`config.mk`:
```
export PLATFORM = asap7
export DESIGN_NAME = ldl_round_mux_flat
export DESIGN_NICKNAME = d
export VERILOG_FILES = /design/src/rtl/ldl_round_mux_pkg.sv /design/src/rtl/ldl_round_mux_if.sv /design/src/rtl/ldl_round_mux_oreg.sv /design/src/rtl/ldl_round_mux.sv /design/src/flat_wrapper.sv
export SDC_FILE = /design/constraint.sdc
export NUM_CORES = 1
export LEC_CHECK = 0
export ABC_AREA = 1
export BUFFER_PORTS_ARGS = -buffer_cell BUFx2_ASAP7_75t_R
export CAP_MARGIN = 20
export CORE_ASPECT_RATIO = 2
export CORE_MARGIN = 1.2
export CORE_UTILIZATION = 25
export CORNER = TC
export CTS_BUF_LIST = BUFx8_ASAP7_75t_R
export CTS_CLUSTER_DIAMETER = 50
export DETAILED_ROUTE_END_ITERATION = 8
export PLACE_DENSITY = 0.56
export SETUP_SLACK_MARGIN = 30.0
export SYNTH_ARGS = -nofsm -noshare
export SYNTH_HDL_FRONTEND = slang
export SYNTH_HIERARCHICAL = 1
export SYNTH_MINIMUM_KEEP_SIZE = 0
export SYNTH_SLANG_ARGS = --single-unit
```
`constraint.sdc`:
```
# times in ps, capacitances in fF
create_clock -name clk -period 300 [get_ports clk]
set_input_delay 60 -clock clk [delete_from_list [all_inputs] [get_ports clk]]
set_output_delay 60 -clock clk [all_outputs]
set_load 10 [all_outputs]
```
`src/rtl/ldl_round_mux_pkg.sv`:
```
// Shared types for the LDL_round arbiter family.
// State encoding plus a lane slicer for flattened payload buses.
package ldl_round_pkg;

  typedef enum logic {
    IDLE = 1'b0,
    XFER = 1'b1
  } state_e;

  localparam int SLICE_MAX = 1024;

  // Caller truncates the result to its lane width.
  function automatic logic [SLICE_MAX-1:0] slice(
    input logic [SLICE_MAX-1:0] bus,
    input int unsigned          idx,
    input int unsigned          dw
  );
    return bus >> (idx * dw);
  endfunction

endpackage

```
`src/rtl/ldl_round_mux_if.sv`:
```
// Stream, arbiter and output bundle for ldl_round_mux.
// master is the mux side, slave is the surrounding fabric.
interface ldl_round_mux_if #(
  parameter int BIN_WIDTH  = 3,
  parameter int DATA_WIDTH = 8
);

  localparam int REQ_WIDTH = 1 << BIN_WIDTH;

  logic [REQ_WIDTH-1:0]            in_valid;
  logic [REQ_WIDTH*DATA_WIDTH-1:0] in_data;
  logic [REQ_WIDTH-1:0]            in_last;
  logic [REQ_WIDTH-1:0]            in_ready;
  logic [REQ_WIDTH-1:0]            arb_req;
  logic                            arb_ack;
  logic [BIN_WIDTH-1:0]            arb_bin;
  logic [REQ_WIDTH-1:0]            arb_hot;
  logic                            out_valid;
  logic [DATA_WIDTH-1:0]           out_data;
  logic                            out_last;
  logic [BIN_WIDTH-1:0]            out_src;
  logic                            out_ready;
  logic                            err;

  modport master (
    input  in_valid, in_data, in_last,
    input  arb_ack, arb_bin, arb_hot,
    input  out_ready,
    output in_ready, arb_req,
    output out_valid, out_data, out_last,
    output out_src, err
  );

  modport slave (
    output in_valid, in_data, in_last,
    output arb_ack, arb_bin, arb_hot,
    output out_ready,
    input  in_ready, arb_req,
    input  out_valid, out_data, out_last,
    input  out_src, err
  );

endinterface

```
`src/rtl/ldl_round_mux_oreg.sv`:
```
// One-deep registered pipe stage with valid/ready.
// Accepts a new word whenever empty or being drained.
module ldl_round_oreg #(
  parameter int W = 8
) (
  input  logic         clk,
  input  logic         rst,
  input  logic         valid_i,
  input  logic [W-1:0] data_i,
  input  logic         ready_i,
  output logic         load_o,
  output logic         valid_o,
  output logic [W-1:0] data_o
);

  logic         valid_q, valid_d;
  logic [W-1:0] data_q, data_d;

  assign load_o  = ~valid_q | ready_i;
  assign valid_o = valid_q;
  assign data_o  = data_q;

  always_comb begin
    valid_d = valid_q;
    data_d  = data_q;
    if (valid_i && load_o) begin
      valid_d = 1'b1;
      data_d  = data_i;
    end else if (ready_i) begin
      valid_d = 1'b0;
    end
  end

  always_ff @(posedge clk) begin
    if (rst) begin
      valid_q <= 1'b0;
      data_q  <= '0;
    end else begin
      valid_q <= valid_d;
      data_q  <= data_d;
    end
  end

endmodule

```
`src/rtl/ldl_round_mux.sv`:
```
// Packet-aware N:1 stream mux behind the LDL_round arbiter.
// Grant is locked per packet; the last beat releases it.
module ldl_round_mux
  import ldl_round_pkg::*;
#(
  parameter  int BIN_WIDTH  = 3,
  parameter  int DATA_WIDTH = 8,
  localparam int REQ_WIDTH  = 1 << BIN_WIDTH
) (
  input logic           clk,
  input logic           rst,
  ldl_round_mux_if.master bus
);

  localparam int PW = DATA_WIDTH + 1 + BIN_WIDTH;

  state_e               state_q, state_d;
  logic [BIN_WIDTH-1:0] sel_q, sel_d;
  logic                 err_q, err_d;

  logic                  load;
  logic                  xfer;
  logic                  chan_valid;
  logic                  chan_last;
  logic [DATA_WIDTH-1:0] chan_data;
  logic [REQ_WIDTH-1:0]  hot_exp;
  logic                  bad_hot;
  logic                  bad_ack;
  logic [PW-1:0]         pay_in;
  logic [PW-1:0]         pay_out;
  logic                  ovalid;

  assign chan_valid = bus.in_valid[sel_q];
  assign chan_last  = bus.in_last[sel_q];
  assign chan_data  = DATA_WIDTH'(slice(
    SLICE_MAX'(bus.in_data), 32'(sel_q), 32'(DATA_WIDTH)));

  assign hot_exp = REQ_WIDTH'(1) << bus.arb_bin;
  assign bad_hot = bus.arb_ack & (bus.arb_hot != hot_exp);
  assign bad_ack = (state_q == IDLE) & bus.arb_ack
                 & ~bus.in_valid[bus.arb_bin];
  assign err_d   = err_q | bad_hot | bad_ack;

  // in_ready is held low in reset so no beat is lost to the flush.
  always_comb begin
    state_d      = state_q;
    sel_d        = sel_q;
    bus.arb_req  = '0;
    bus.in_ready = '0;
    xfer         = 1'b0;
    unique case (state_q)
      IDLE: begin
        bus.arb_req = bus.in_valid;
        if (bus.arb_ack && bus.in_valid[bus.arb_bin]) begin
          sel_d   = bus.arb_bin;
          state_d = XFER;
        end
      end
      XFER: begin
        bus.in_ready[sel_q] = load & ~rst;
        xfer = chan_valid & load & ~rst;
        if (xfer && chan_last) begin
          state_d = IDLE;
        end
      end
      default: state_d = IDLE;
    endcase
  end

  always_ff @(posedge clk) begin
    if (rst) begin
      state_q <= IDLE;
      sel_q   <= '0;
      err_q   <= 1'b0;
    end else begin
      state_q <= state_d;
      sel_q   <= sel_d;
      err_q   <= err_d;
    end
  end

  assign pay_in = {chan_data, chan_last, sel_q};

  ldl_round_oreg #(
    .W (PW)
  ) u_oreg (
    .clk     (clk),
    .rst     (rst),
    .valid_i (xfer),
    .data_i  (pay_in),
    .ready_i (bus.out_ready),
    .load_o  (load),
    .valid_o (ovalid),
    .data_o  (pay_out)
  );

  assign bus.out_valid = ovalid;
  assign bus.out_data  = pay_out[PW-1 -: DATA_WIDTH];
  assign bus.out_last  = pay_out[BIN_WIDTH];
  assign bus.out_src   = pay_out[BIN_WIDTH-1:0];
  assign bus.err       = err_q;

endmodule

```
`src/flat_wrapper.sv`:
```
// flat-port wrapper written by rule: the top's interface ports become plain ports
module ldl_round_mux_flat import ldl_round_pkg::*;
#(
  parameter  int BIN_WIDTH  = 3,
  parameter  int DATA_WIDTH = 8,
  localparam int REQ_WIDTH  = 1 << BIN_WIDTH
)
  (clk, rst, bus_in_valid, bus_in_data, bus_in_last, bus_arb_ack, bus_arb_bin, bus_arb_hot, bus_out_ready, bus_in_ready, bus_arb_req, bus_out_valid, bus_out_data, bus_out_last, bus_out_src, bus_err);
  ldl_round_mux_if #(.BIN_WIDTH(BIN_WIDTH), .DATA_WIDTH(DATA_WIDTH)) bus_i ();
  input logic clk;
  input logic rst;
  input wire logic [$bits(bus_i.in_valid)-1:0] bus_in_valid;
  input wire logic [$bits(bus_i.in_data)-1:0] bus_in_data;
  input wire logic [$bits(bus_i.in_last)-1:0] bus_in_last;
  input wire logic [$bits(bus_i.arb_ack)-1:0] bus_arb_ack;
  input wire logic [$bits(bus_i.arb_bin)-1:0] bus_arb_bin;
  input wire logic [$bits(bus_i.arb_hot)-1:0] bus_arb_hot;
  input wire logic [$bits(bus_i.out_ready)-1:0] bus_out_ready;
  output wire logic [$bits(bus_i.in_ready)-1:0] bus_in_ready;
  output wire logic [$bits(bus_i.arb_req)-1:0] bus_arb_req;
  output wire logic [$bits(bus_i.out_valid)-1:0] bus_out_valid;
  output wire logic [$bits(bus_i.out_data)-1:0] bus_out_data;
  output wire logic [$bits(bus_i.out_last)-1:0] bus_out_last;
  output wire logic [$bits(bus_i.out_src)-1:0] bus_out_src;
  output wire logic [$bits(bus_i.err)-1:0] bus_err;
  assign bus_i.in_valid = bus_in_valid;
  assign bus_i.in_data = bus_in_data;
  assign bus_i.in_last = bus_in_last;
  assign bus_i.arb_ack = bus_arb_ack;
  assign bus_i.arb_bin = bus_arb_bin;
  assign bus_i.arb_hot = bus_arb_hot;
  assign bus_i.out_ready = bus_out_ready;
  assign bus_in_ready = bus_i.in_ready;
  assign bus_arb_req = bus_i.arb_req;
  assign bus_out_valid = bus_i.out_valid;
  assign bus_out_data = bus_i.out_data;
  assign bus_out_last = bus_i.out_last;
  assign bus_out_src = bus_i.out_src;
  assign bus_err = bus_i.err;
  ldl_round_mux #(.BIN_WIDTH(BIN_WIDTH), .DATA_WIDTH(DATA_WIDTH)) u_core (.clk(clk), .rst(rst), .bus(bus_i));
endmodule
```
==> out/metrics.yaml, run 1 <==
status:
  status: "finished, final reports clean"
layout:
  utilization_pct: 37.86
  antennaDiodeCount: 0
  postLayoutCellArea_um2: 50.34
  final_net_count: 539
  syn_to_final_growth_pct: 46.94
  fill_cells: 724
  drive_above_1_share_pct: 67.72
  register_area_um2: 5.278
  multiInputGateArea_um2: 25.18
sta:
  fin_crit_ps: 297.7
  period_share_pct: 99.25
  finalSetupViolCount: 0
  slew_headroom_pct: 76.85
  skew_ps: 1.357
  tightest_slew_ps: 74.08
  rsz0062_at_grt: "yes"
  hold_viol_final: 0
  fmax_ghz: 3.359
  finalMaxSlewViolations: 0
placement:
  gp_congestion: 0.5535
  portBuffers: 124
  dp_hpwl_um: 896.4
  place_area_um2: 45.82
synth:
  yosysTopAreaCell: "OA21x2"
  synthArstFlopShare_pct: 0
  syn_inst: 300
  synth_area_um2: 34.26
  synth_fp_nets: 395
  synth_flop_cell: "DFFHQNx1"
  synth_top_area_share_pct: 19.06
  syn_area_per_cell_um2: 0.1142
  synthTopCellsByArea: "OA21x2 (19%), DFFHQNx1 (15%), OAI21x1 (8.2%), NOR2x2 (6.4%), NOR2x1 (5.9%)"
  ys_ff_latch: 18
  synth.yosys.warnings: 34
  ys_seq_area_share_pct: 15.32
  yosysUniqueCellTypes: 32
pwr:
  power_density_nw_per_um2: 6745
  leakagePower_uw: 0.05303
  ir_drop_mv: 2.408
worst_setup_path:
  end_kind: "output pin"
  required_ps: 240
  crit_start: "u_core/sel_q[1]$_SDFFE_PP0P_"
  crit_path_end: "bus_in_ready[3]"
  crit_type: "register to output pin"
  slowest_stage: "DFFHQNx1"
  critical-path-max-stage-delay_ps: 56
  reg2reg_from: "u_core/sel_q[1]$_SDFFE_PP0P_"
  start_kind: "register"
  arrival_ps: 238
  worstRegToRegCells: 11
  r2r-end: "u_core/u_oreg/data_o[9]$_SDFFE_PP0P_"
  crit_top_cell: "BUFx6f"
  crit_fanout: 5
  reg2reg_slack_ps: 9
  cp_cell_sequence: "BUFx6f > BUFx6f > NOR2x2 > BUFx6f > AND4x2 > BUFx6f"
floorplanning:
  die_x_um: 10.68
  die_area_um2: 202.4
  start_util_pct: 25.77
  io_pins: 125
  fp.dieH_um: 18.96
  placeableCoreArea_um2: 133.0
  core.rowCount: 60
global_routing:
  grt_pass1_wl_um: 1627
  track_usage_pct: 6.352
  grt_max_degree: 25
  grt_pass1_vias: 3247
  grt_remaining_overflow: 0
drt:
  routed_wirelength_um: 1077
  dr_total_vias: 3070
  routed_via_density: 5.453
  post-route-drc-count: 0
  drtIter0Drc: 16
  firstDrtPassIters: 3
  post_drt_wl_per_cell_um: 1.913
  postRouteAntennaNets: 0
clock_tree:
  ctsHoldBuffers: 0
  path_clk_slew_ps: 15
  cts-root-buf: "BUFx8"
  cts_made_buffers: 3
  cts_max_level: 1
  clk_latency_ps: 44
  cts.sinks: 18
  cts.path.max_buffers: 2
  cts_tree: "done"
flow_run:
  max_cap_violations: 0
min_path:
  hold_class: "primary input to register"
==> per-layer routing <==
metal	track usage, %	wire [µm]	vias up
M7	0	0	-
M6	0	0	0
M5	3.960	103	0
M4	1.881	82	66
M3	14.25	563	165
M2	10.55	328	1558
M1	-	-	1281
==> placed cells by master, fill, tap and decap left out, types with 3 or more instances in the layout <==
| master | netlist | layout |
|---|---|---|
| BUFx2 | 8 | 116 |
| NAND2x2 | 1 | 3 |
| OA21x2 | 64 | 64 |
| XOR2x2 | 5 | 5 |
| INVx4 | 2 | 3 |
| OR4x1 | 8 | 8 |
| NOR2x1 | 23 | 22 |
| OAI22x1 | 4 | 4 |
| AND2x4 | 7 | 13 |
| OR2x2 | 3 | 3 |
| NAND3x1 | 6 | 6 |
| BUFx6f | 11 | 19 |
| BUFx8 | 0 | 4 |
| DFFHQNx1 | 18 | 16 |
| OAI21x1 | 24 | 24 |
| AND2x2 | 15 | 9 |
| INVx2 | 5 | 4 |
| BUFx3 | 1 | 22 |
| NAND2x1 | 21 | 19 |
| INVx1 | 28 | 28 |
| NOR2x2 | 15 | 16 |
| AOI21x1 | 8 | 8 |
| AND4x2 | 0 | 8 |
==> per-stage QoR <==
stage	setup TNS (ps)	hold slack (ps)	instances	setup WS (ps)	total power (µW)
6_report	0	34.79	563	2.256	339.6
4_1_cts	0	34.30	561	2.831	340.9
5_1_grt	-6.146	34.79	563	-3.007	350.4
3_5_place_dp	0	67.98	538	7.298	255.5
2_1_floorplan	0	54.71	300	12.70	217.2
3_3_place_gp	0	67.28	538	10.37	254.8
==> state kept, by name (all words and copies together) (netlist names) <==
signal,count
u_core/bus.err,1
u_core/u_oreg/data_o,12
u_core/state_q,1
u_core/u_oreg/valid_o,1
u_core/sel_q,3
==> power breakdown <==
part           leakage, µW  switching [µW]  total (µW)  internal, µW
combinational       0.0480            98.4         188          89.9
clock             0.000955            24.2        69.3          45.1
sequential         0.00409            4.12        81.8          77.7
total               0.0530             127         340           213
==> Yosys cell counts (all sizes together) (4+ instances only) <==
master  instances
NOR2           38
AND2           22
AND4            8
OR4             8
OAI22           4
BUF            21
OAI21          24
OA21           64
OR2             4
XOR2            5
NAND2          22
INV            37
NAND3           6
DFFHQN         18
AOI21           8
==> what timing repair did <==
item | in CTS | in global routing
pin swaps | 11 | 9
hold endpoints to repair | 0 | 0
resized for setup | 52 | 3
setup endpoints to repair | 20 | 21
cloned | 3 | 0
setup buffers | 16 | 2
==> worst min-delay path by stage <==
stage | start | end | slack [ps] | cells past startpoint
detailed placement | u_core/bus.err$_SDFF_PP0_ | u_core/bus.err$_SDFF_PP0_ | 68 | 3
CTS | bus_arb_ack | u_core/bus.err$_SDFF_PP0_ | 34 | 3
finish | rst | u_core/u_oreg/valid_o$_SDFFE_PP0P_ | 35 | 2
floorplan | rst | u_core/bus.err$_SDFF_PP0_ | 55 | 1
global placement | u_core/bus.err$_SDFF_PP0_ | u_core/bus.err$_SDFF_PP0_ | 67 | 3
global route | rst | u_core/u_oreg/valid_o$_SDFFE_PP0P_ | 35 | 2
==> logic make-up after synthesis <==
family	share of synthesized area, %
buffers and inverters	13.06
DFF	15.32
xor gates and xnor gates	3.277
and+or+nand+nor	34.98
AOI/OAI and AO/OA	33.36
==> area by class of cell <==
| cell class | instances | area share [%] |
|---|---|---|
| Multi-Input combinational cell | 224 | 50.01 |
| Clock buffer | 4 | 1.390 |
| Timing Repair Buffer | 160 | 27.25 |
| Sequential cell | 18 | 10.48 |
| Inverter | 37 | 3.910 |
| Tap cell | 120 | 6.950 |
==> worst max-delay path: cells and delay by family (launching register included) <==
kind	cells	cell delay [ps]
buffers and inverters	4	88
DFF	1	56
and+or+nand+nor	2	46
Note: power is estimated with default switching activity, not from simulation.
==> run 2, diff against run 1 <==
- PLACE_DENSITY: 0.56 -> 0.55
- SYNTH_HIERARCHICAL: 1 -> default
- SYNTH_MINIMUM_KEEP_SIZE: 0 -> default
==> run 2 against run 1 <==
Worst setup slack gained 18 ps. Largest power group unchanged. Cell count grew 9.9%. Non-clock buffer count shrank 9. Via count grew 8.0%. Clock power is essentially flat. Combinational power is essentially flat. Largest cell class unchanged. Wire length grew 4.7%. Count of clock-buffer cells in the layout is the same. Sequential power shrank 2%.
==> out/metrics.yaml, run 2 <==
drt:
  post_drt_wl_per_cell_um: 1.822
  firstDrtPassIters: 2
  post-route-drc-count: 0
  drtIter0Drc: 28
  dr_total_vias: 3316
  routed_wirelength_um: 1128
  m2Wirelength_um: 354
  routed_via_density: 5.357
  postRouteAntennaNets: 0
  dr_wl_m3_um: 593
  wl_m4_um: 67
layout:
  antennaDiodeCount: 0
  final_cell_mix: "BUFx2 (116), NOR2x1 (76), INVx1 (52), NAND2x1 (35), OAI21x1 (33)"
  multiInputGateArea_um2: 27.69
  register_area_um2: 5.263
  layout_commonest_cell: "BUFx2"
  final_net_count: 589
  drive_above_1_share_pct: 46.86
  largest_reg_flops: 12
  syn_to_final_growth_pct: 42.20
  fill_cells: 807
sta:
  finalMaxSlewViolations: 0
  skew_ps: 1.746
  fin_ws_ps: 20.65
  period_share_pct: 93.12
  rsz0062_at_grt: "yes"
  fmax_ghz: 3.580
  fin_crit_ps: 279.4
  setup_tns_ps: 0
  hold_viol_final: 0
  finalSetupViolCount: 0
  slew_headroom_pct: 71.11
  tightest_slew_ps: 92.46
synth:
  syn_area_per_cell_um2: 0.1050
  synth_fp_nets: 449
  synth.yosys.warnings: 1
  synth_flop_cell: "DFFHQNx1"
  ys_seq_area_share_pct: 14.12
  yosys-top-cells-count: "NOR2x1 (76), INVx1 (53), NAND2x1 (35)"
  synth_top_area_share_pct: 17.88
  yosysUniqueCellTypes: 24
  synth_area_um2: 37.18
  yosysMostFrequentCell: "NOR2x1"
  yosysTopAreaCell: "NOR2x1"
  synthArstFlopShare_pct: 0
  syn_inst: 354
  synthTopCellsByArea: "NOR2x1 (18%), DFFHQNx1 (14%), OAI21x1 (10%), NAND2x1 (8.2%), AOI211x1 (8.0%)"
  ys_ff_latch: 18
floorplanning:
  io_pins: 125
  placeableCoreArea_um2: 145.1
  die_x_um: 11.02
  core.rowCount: 63
  die_area_um2: 216.6
  fp.dieH_um: 19.65
  start_util_pct: 25.62
placement:
  place_ws_ps: 5.912
  gp_congestion: 0.5488
  portBuffers: 124
  dp_hpwl_um: 937.7
pwr:
  seqPwrFrac_pct: 23.9
  netSwitchingFraction_pct: 40.47
  clock_power_share_pct: 20.8
  leakagePower_uw: 0.04831
  switching_power_uw: 135.5
  ir_drop_mv: 1.910
  p_int_uw: 199.2
  p_comb_share_pct: 55.4
  power_density_nw_per_um2: 6332
global_routing:
  grt_max_degree: 29
  track_usage_pct: 6.264
  grt_pass1_wl_um: 1708
  grt_pass1_vias: 3477
  grt_remaining_overflow: 0
worst_setup_path:
  start_kind: "register"
  critical-path-max-stage-delay_ps: 62
  crit_type: "register to output pin"
  crit_fanout: 5
  slowest_stage: "DFFHQNx1"
  required_ps: 240
  reg2reg_from: "u_core.sel_q[0]$_SDFFE_PP0P_"
  arrival_ps: 219
  cp_cell_sequence: "BUFx3 > INVx3 > NOR2x2 > AND3x1 > BUFx6f"
  end_kind: "output pin"
  crit_start: "u_core.sel_q[1]$_SDFFE_PP0P_"
clock_tree:
  path_clk_slew_ps: 15
  clk_latency_ps: 45
  cts_tree: "done"
  cts_made_buffers: 3
  cts.path.max_buffers: 2
  cts-root-buf: "BUFx8"
  cts_max_level: 1
  ctsHoldBuffers: 0
  cts.sinks: 18
min_path:
  hold_class: "primary input to register"
  hp-start: "rst"
status:
  status: "finished, final reports clean"
flow_run:
  max_cap_violations: 0
## run 2: changes by cell type after synthesis, moves of 14 or more
cell      before  now
AOI211x1       0   17
INVx1         28   53
NAND2x1       21   35
NOR2x1        23   76
OA21x2        64   12
## run 2: final cells by class
type,count,share of cell area [%]
timing repair buffer,151,23.97
sequential,18,9.956
clock buffer,4,1.324
multi-input combinational,260,52.37
tap,126,6.950
inverter,59,5.268
timing repair inverter,1,0.1655
## run 2: kinds of logic (layout without fill, tap and decap cells)
family | count (synthesis) | after routing | synth area share, %
AOI/OAI and AO/OA | 78 | 78 | 27.06
buffers and inverters | 77 | 215 | 12.27
and+or+nand+nor | 181 | 182 | 46.55
DFF | 18 | 18 | 14.12
## run 2: worst paths after layout
path	end	slack [ps]	cells past startpoint
worst min-delay path	u_core.bus.err$_SDFF_PP0_	33	2
worst max register to register	u_core.u_oreg.data_o[10]$_SDFFE_PP0P_	25	9
worst max-delay path	bus_in_ready[4]	21	5
worst min register to register	u_core.bus.err$_SDFF_PP0_	67	3
## run 2: through the flow
| step | std cells | total power, µW | cell area (µm²) | hold slack, ps | utilization [%] |
|---|---|---|---|---|---|
| 3_5_place_dp | 596 | 257.1 | 49.12 | 67.45 | 33.85 |
| 2_1_floorplan | 354 | 215.4 | 37.18 | 54.71 | - |
| 6_report | 619 | 334.7 | 52.87 | 33.23 | 36.43 |
| 5_1_grt | 619 | 346.0 | 52.87 | 34.03 | 36.43 |
| 3_3_place_gp | 596 | 255.8 | 49.12 | 66.86 | 33.85 |
| 4_1_cts | 613 | 335.4 | 52.27 | 33.38 | 36.02 |
## run 2: power by group through the flow
stage	combinational [µW]	clock, µW	sequential (µW)
2_1_floorplan	133	0	82.8
3_3_place_gp	172	0	83.8
3_5_place_dp	173	0	83.9
4_1_cts	185	70.1	79.9
5_1_grt	194	71.9	80.1
6_report	185	69.5	79.9
## run 2: routing by layer
metal / up-vias / part of all wire, % / global-route usage [%]
M7: - / 0 / 0
M4: 72 / 5.9 / 1.422
M2: 1698 / 31 / 10.60
M1: 1381 / - / -
M6: 0 / 0 / 0
M3: 165 / 53 / 14.46
M5: 0 / 10 / 3.685
## run 2: what timing repair did
action                                  in CTS  in global routing
pin swaps                                    5                  2
gates cloned                                 2                  2
setup buffers                               11                  4
endpoints found under the setup margin      18                 20
gates resized for setup                     39                  3
## run 2: worst max-delay path, delay by kind of cell, from the launching register on
family / cells / cell delay, ps
flip-flops: 1 / 62
AND/OR/NAND/NOR: 2 / 49
buffers and inverters: 3 / 60
==> run 3, diff against run 2 <==
- CELL_PAD_IN_SITES_DETAIL_PLACEMENT: default -> 1
- CELL_PAD_IN_SITES_GLOBAL_PLACEMENT: default -> 1
- PLACE_DENSITY: 0.55 -> 0.69
==> run 3 against run 2 <==
Register-to-register slack worse by 2 ps. Total power up 1.7%. Largest power group unchanged. Clock power about the same. Wire length increased by 7.9%.
==> out/metrics.yaml, run 3 (synthesis gave the netlist of run 2 again) <==
layout:
  fill_cells: 998
  syn_to_final_growth_pct: 44.39
  final_cell_mix: "BUFx2 (116), NOR2x1 (76), INVx1 (53), NAND2x1 (34), OAI21x1 (33)"
  postLayoutCellArea_um2: 53.68
  utilization_pct: 36.99
  final_net_count: 596
  drive_above_1_share_pct: 47.60
  antennaDiodeCount: 0
  largest_reg_flops: 12
  layout_commonest_cell: "BUFx2"
drt:
  postRouteAntennaNets: 0
  post-route-drc-count: 0
  dr_total_vias: 3300
  drtIter0Drc: 30
  wl_m4_um: 75
  routed_wirelength_um: 1217
  firstDrtPassIters: 3
  dr_wl_m3_um: 673
  post_drt_wl_per_cell_um: 1.944
  routed_via_density: 5.272
  m2Wirelength_um: 372
pwr:
  seqPwrFrac_pct: 23.8
  switching_power_uw: 137.4
  netSwitchingFraction_pct: 40.34
  p_int_uw: 203.1
  power_density_nw_per_um2: 6343
  ir_drop_mv: 2.143
  leakagePower_uw: 0.04997
  clock_power_share_pct: 20.4
  p_comb_share_pct: 55.8
worst_setup_path:
  start_kind: "register"
  arrival_ps: 225
  crit_start: "u_core.sel_q[0]$_SDFFE_PP0P_"
  reg2reg_from: "u_core.sel_q[2]$_SDFFE_PP0P_"
  crit_fanout: 23
  required_ps: 240
  crit_type: "register to output pin"
  end_kind: "output pin"
min_path:
  hp-start: "rst"
  hold_class: "primary input to register"
sta:
  holdWs_ps: 32.99
  rsz0062_at_grt: "yes"
  slew_headroom_pct: 71.65
  skew_ps: 1.656
  period_share_pct: 94.84
  hold_viol_final: 0
  tightest_slew_ps: 90.73
  finalSetupViolCount: 0
  finalMaxSlewViolations: 0
  setup_tns_ps: 0
  fmax_ghz: 3.515
  fin_crit_ps: 284.5
global_routing:
  busiest_layer: "M3"
  m3_usage_pct: 16.13
  grt_pass1_wl_um: 1839
  gr-usage-m4_pct: 1.754
  use_m2_pct: 11.22
  track_usage_pct: 6.758
  grt_max_degree: 31
  grt_pass1_vias: 3606
  grt_remaining_overflow: 0
clock_tree:
  cts_made_buffers: 3
  path_clk_slew_ps: 15
  cts.sinks: 18
  cts-root-buf: "BUFx8"
  clk_latency_ps: 45
  cts_tree: "done"
  cts_max_level: 1
  cts.path.max_buffers: 2
floorplanning:
  core.rowCount: 63
  start_util_pct: 25.62
  die_area_um2: 216.6
  io_pins: 125
  die_x_um: 11.02
  placeableCoreArea_um2: 145.1
  fp.dieH_um: 19.65
placement:
  dp_hpwl_um: 1015
  portBuffers: 124
  place_area_um2: 49.35
  gp_congestion: 0.5553
status:
  status: "finished, final reports clean"
flow_run:
  max_cap_violations: 0
run 3: changes by cell type in the layout (fill, tap and decap cells not counted), sizes merged:
cell  previous run  this run
BUF            155       163
INV             60        59
run 3: worst paths after layout:
| kind | depth (start not counted) | slack (ps) | end |
|---|---|---|---|
| min | 2 | 33 | u_core.u_oreg.valid_o$_SDFFE_PP0P_ |
| max | 3 | 15 | bus_in_ready[1] |
| max reg2reg | 11 | 23 | u_core.u_oreg.data_o[4]$_SDFFE_PP0P_ |
| min reg2reg | 3 | 66 | u_core.bus.err$_SDFF_PP0_ |
run 3: timing repair:
| item | 4_1_cts | 5_1_grt |
|---|---|---|
| pin swaps | 12 | 7 |
| setup buffers | 16 | 4 |
| hold buffers | 0 | 0 |
| endpoints found under the setup margin | 15 | 20 |
| gates cloned | 3 | 1 |
| gates resized for setup | 38 | 7 |
run 3: metal layers:
metal / up-vias / share of wire, %
M6: 0 / 0
M2: 1696 / 31
M5: 0 / 7.8
M7: - / 0
M3: 144 / 55
M4: 65 / 6.2
M1: 1395 / -
run 3: area by class of cell:
cell class / instances / area, µm² / share of cell area (%)
clock buffer: 4 / 0.6998 / 1.304
inverter: 59 / 2.799 / 5.215
multi-input combinational: 260 / 27.80 / 51.79
sequential: 18 / 5.263 / 9.804
tap: 126 / 3.674 / 6.844
timing repair buffer: 159 / 13.44 / 25.04
run 3: worst max-delay path, stage by stage, from the launching register on:
cell and delay (ps):
DFFHQNx2 82, INVx6 33, AND3x1 36, BUFx6f 25
run 3: stage by stage:
stage | setup slack, ps | total power (µW) | std cells
5_1_grt | 10.21 | 353.0 | 626
4_1_cts | 15.45 | 340.0 | 621
2_1_floorplan | 30.34 | 215.4 | 354
6_report | 15.47 | 340.5 | 626
3_5_place_dp | 5.889 | 260.1 | 598
3_3_place_gp | 9.327 | 258.3 | 598
run 3: power by group through the flow:
stage          Sequential (µW)  Clock, µW  Combinational, µW
2_1_floorplan             82.8          0                133
3_3_place_gp              83.8          0                175
3_5_place_dp              83.9          0                176
4_1_cts                   80.9       70.4                189
5_1_grt                   81.3       72.7                199
6_report                  81.2       69.4                190
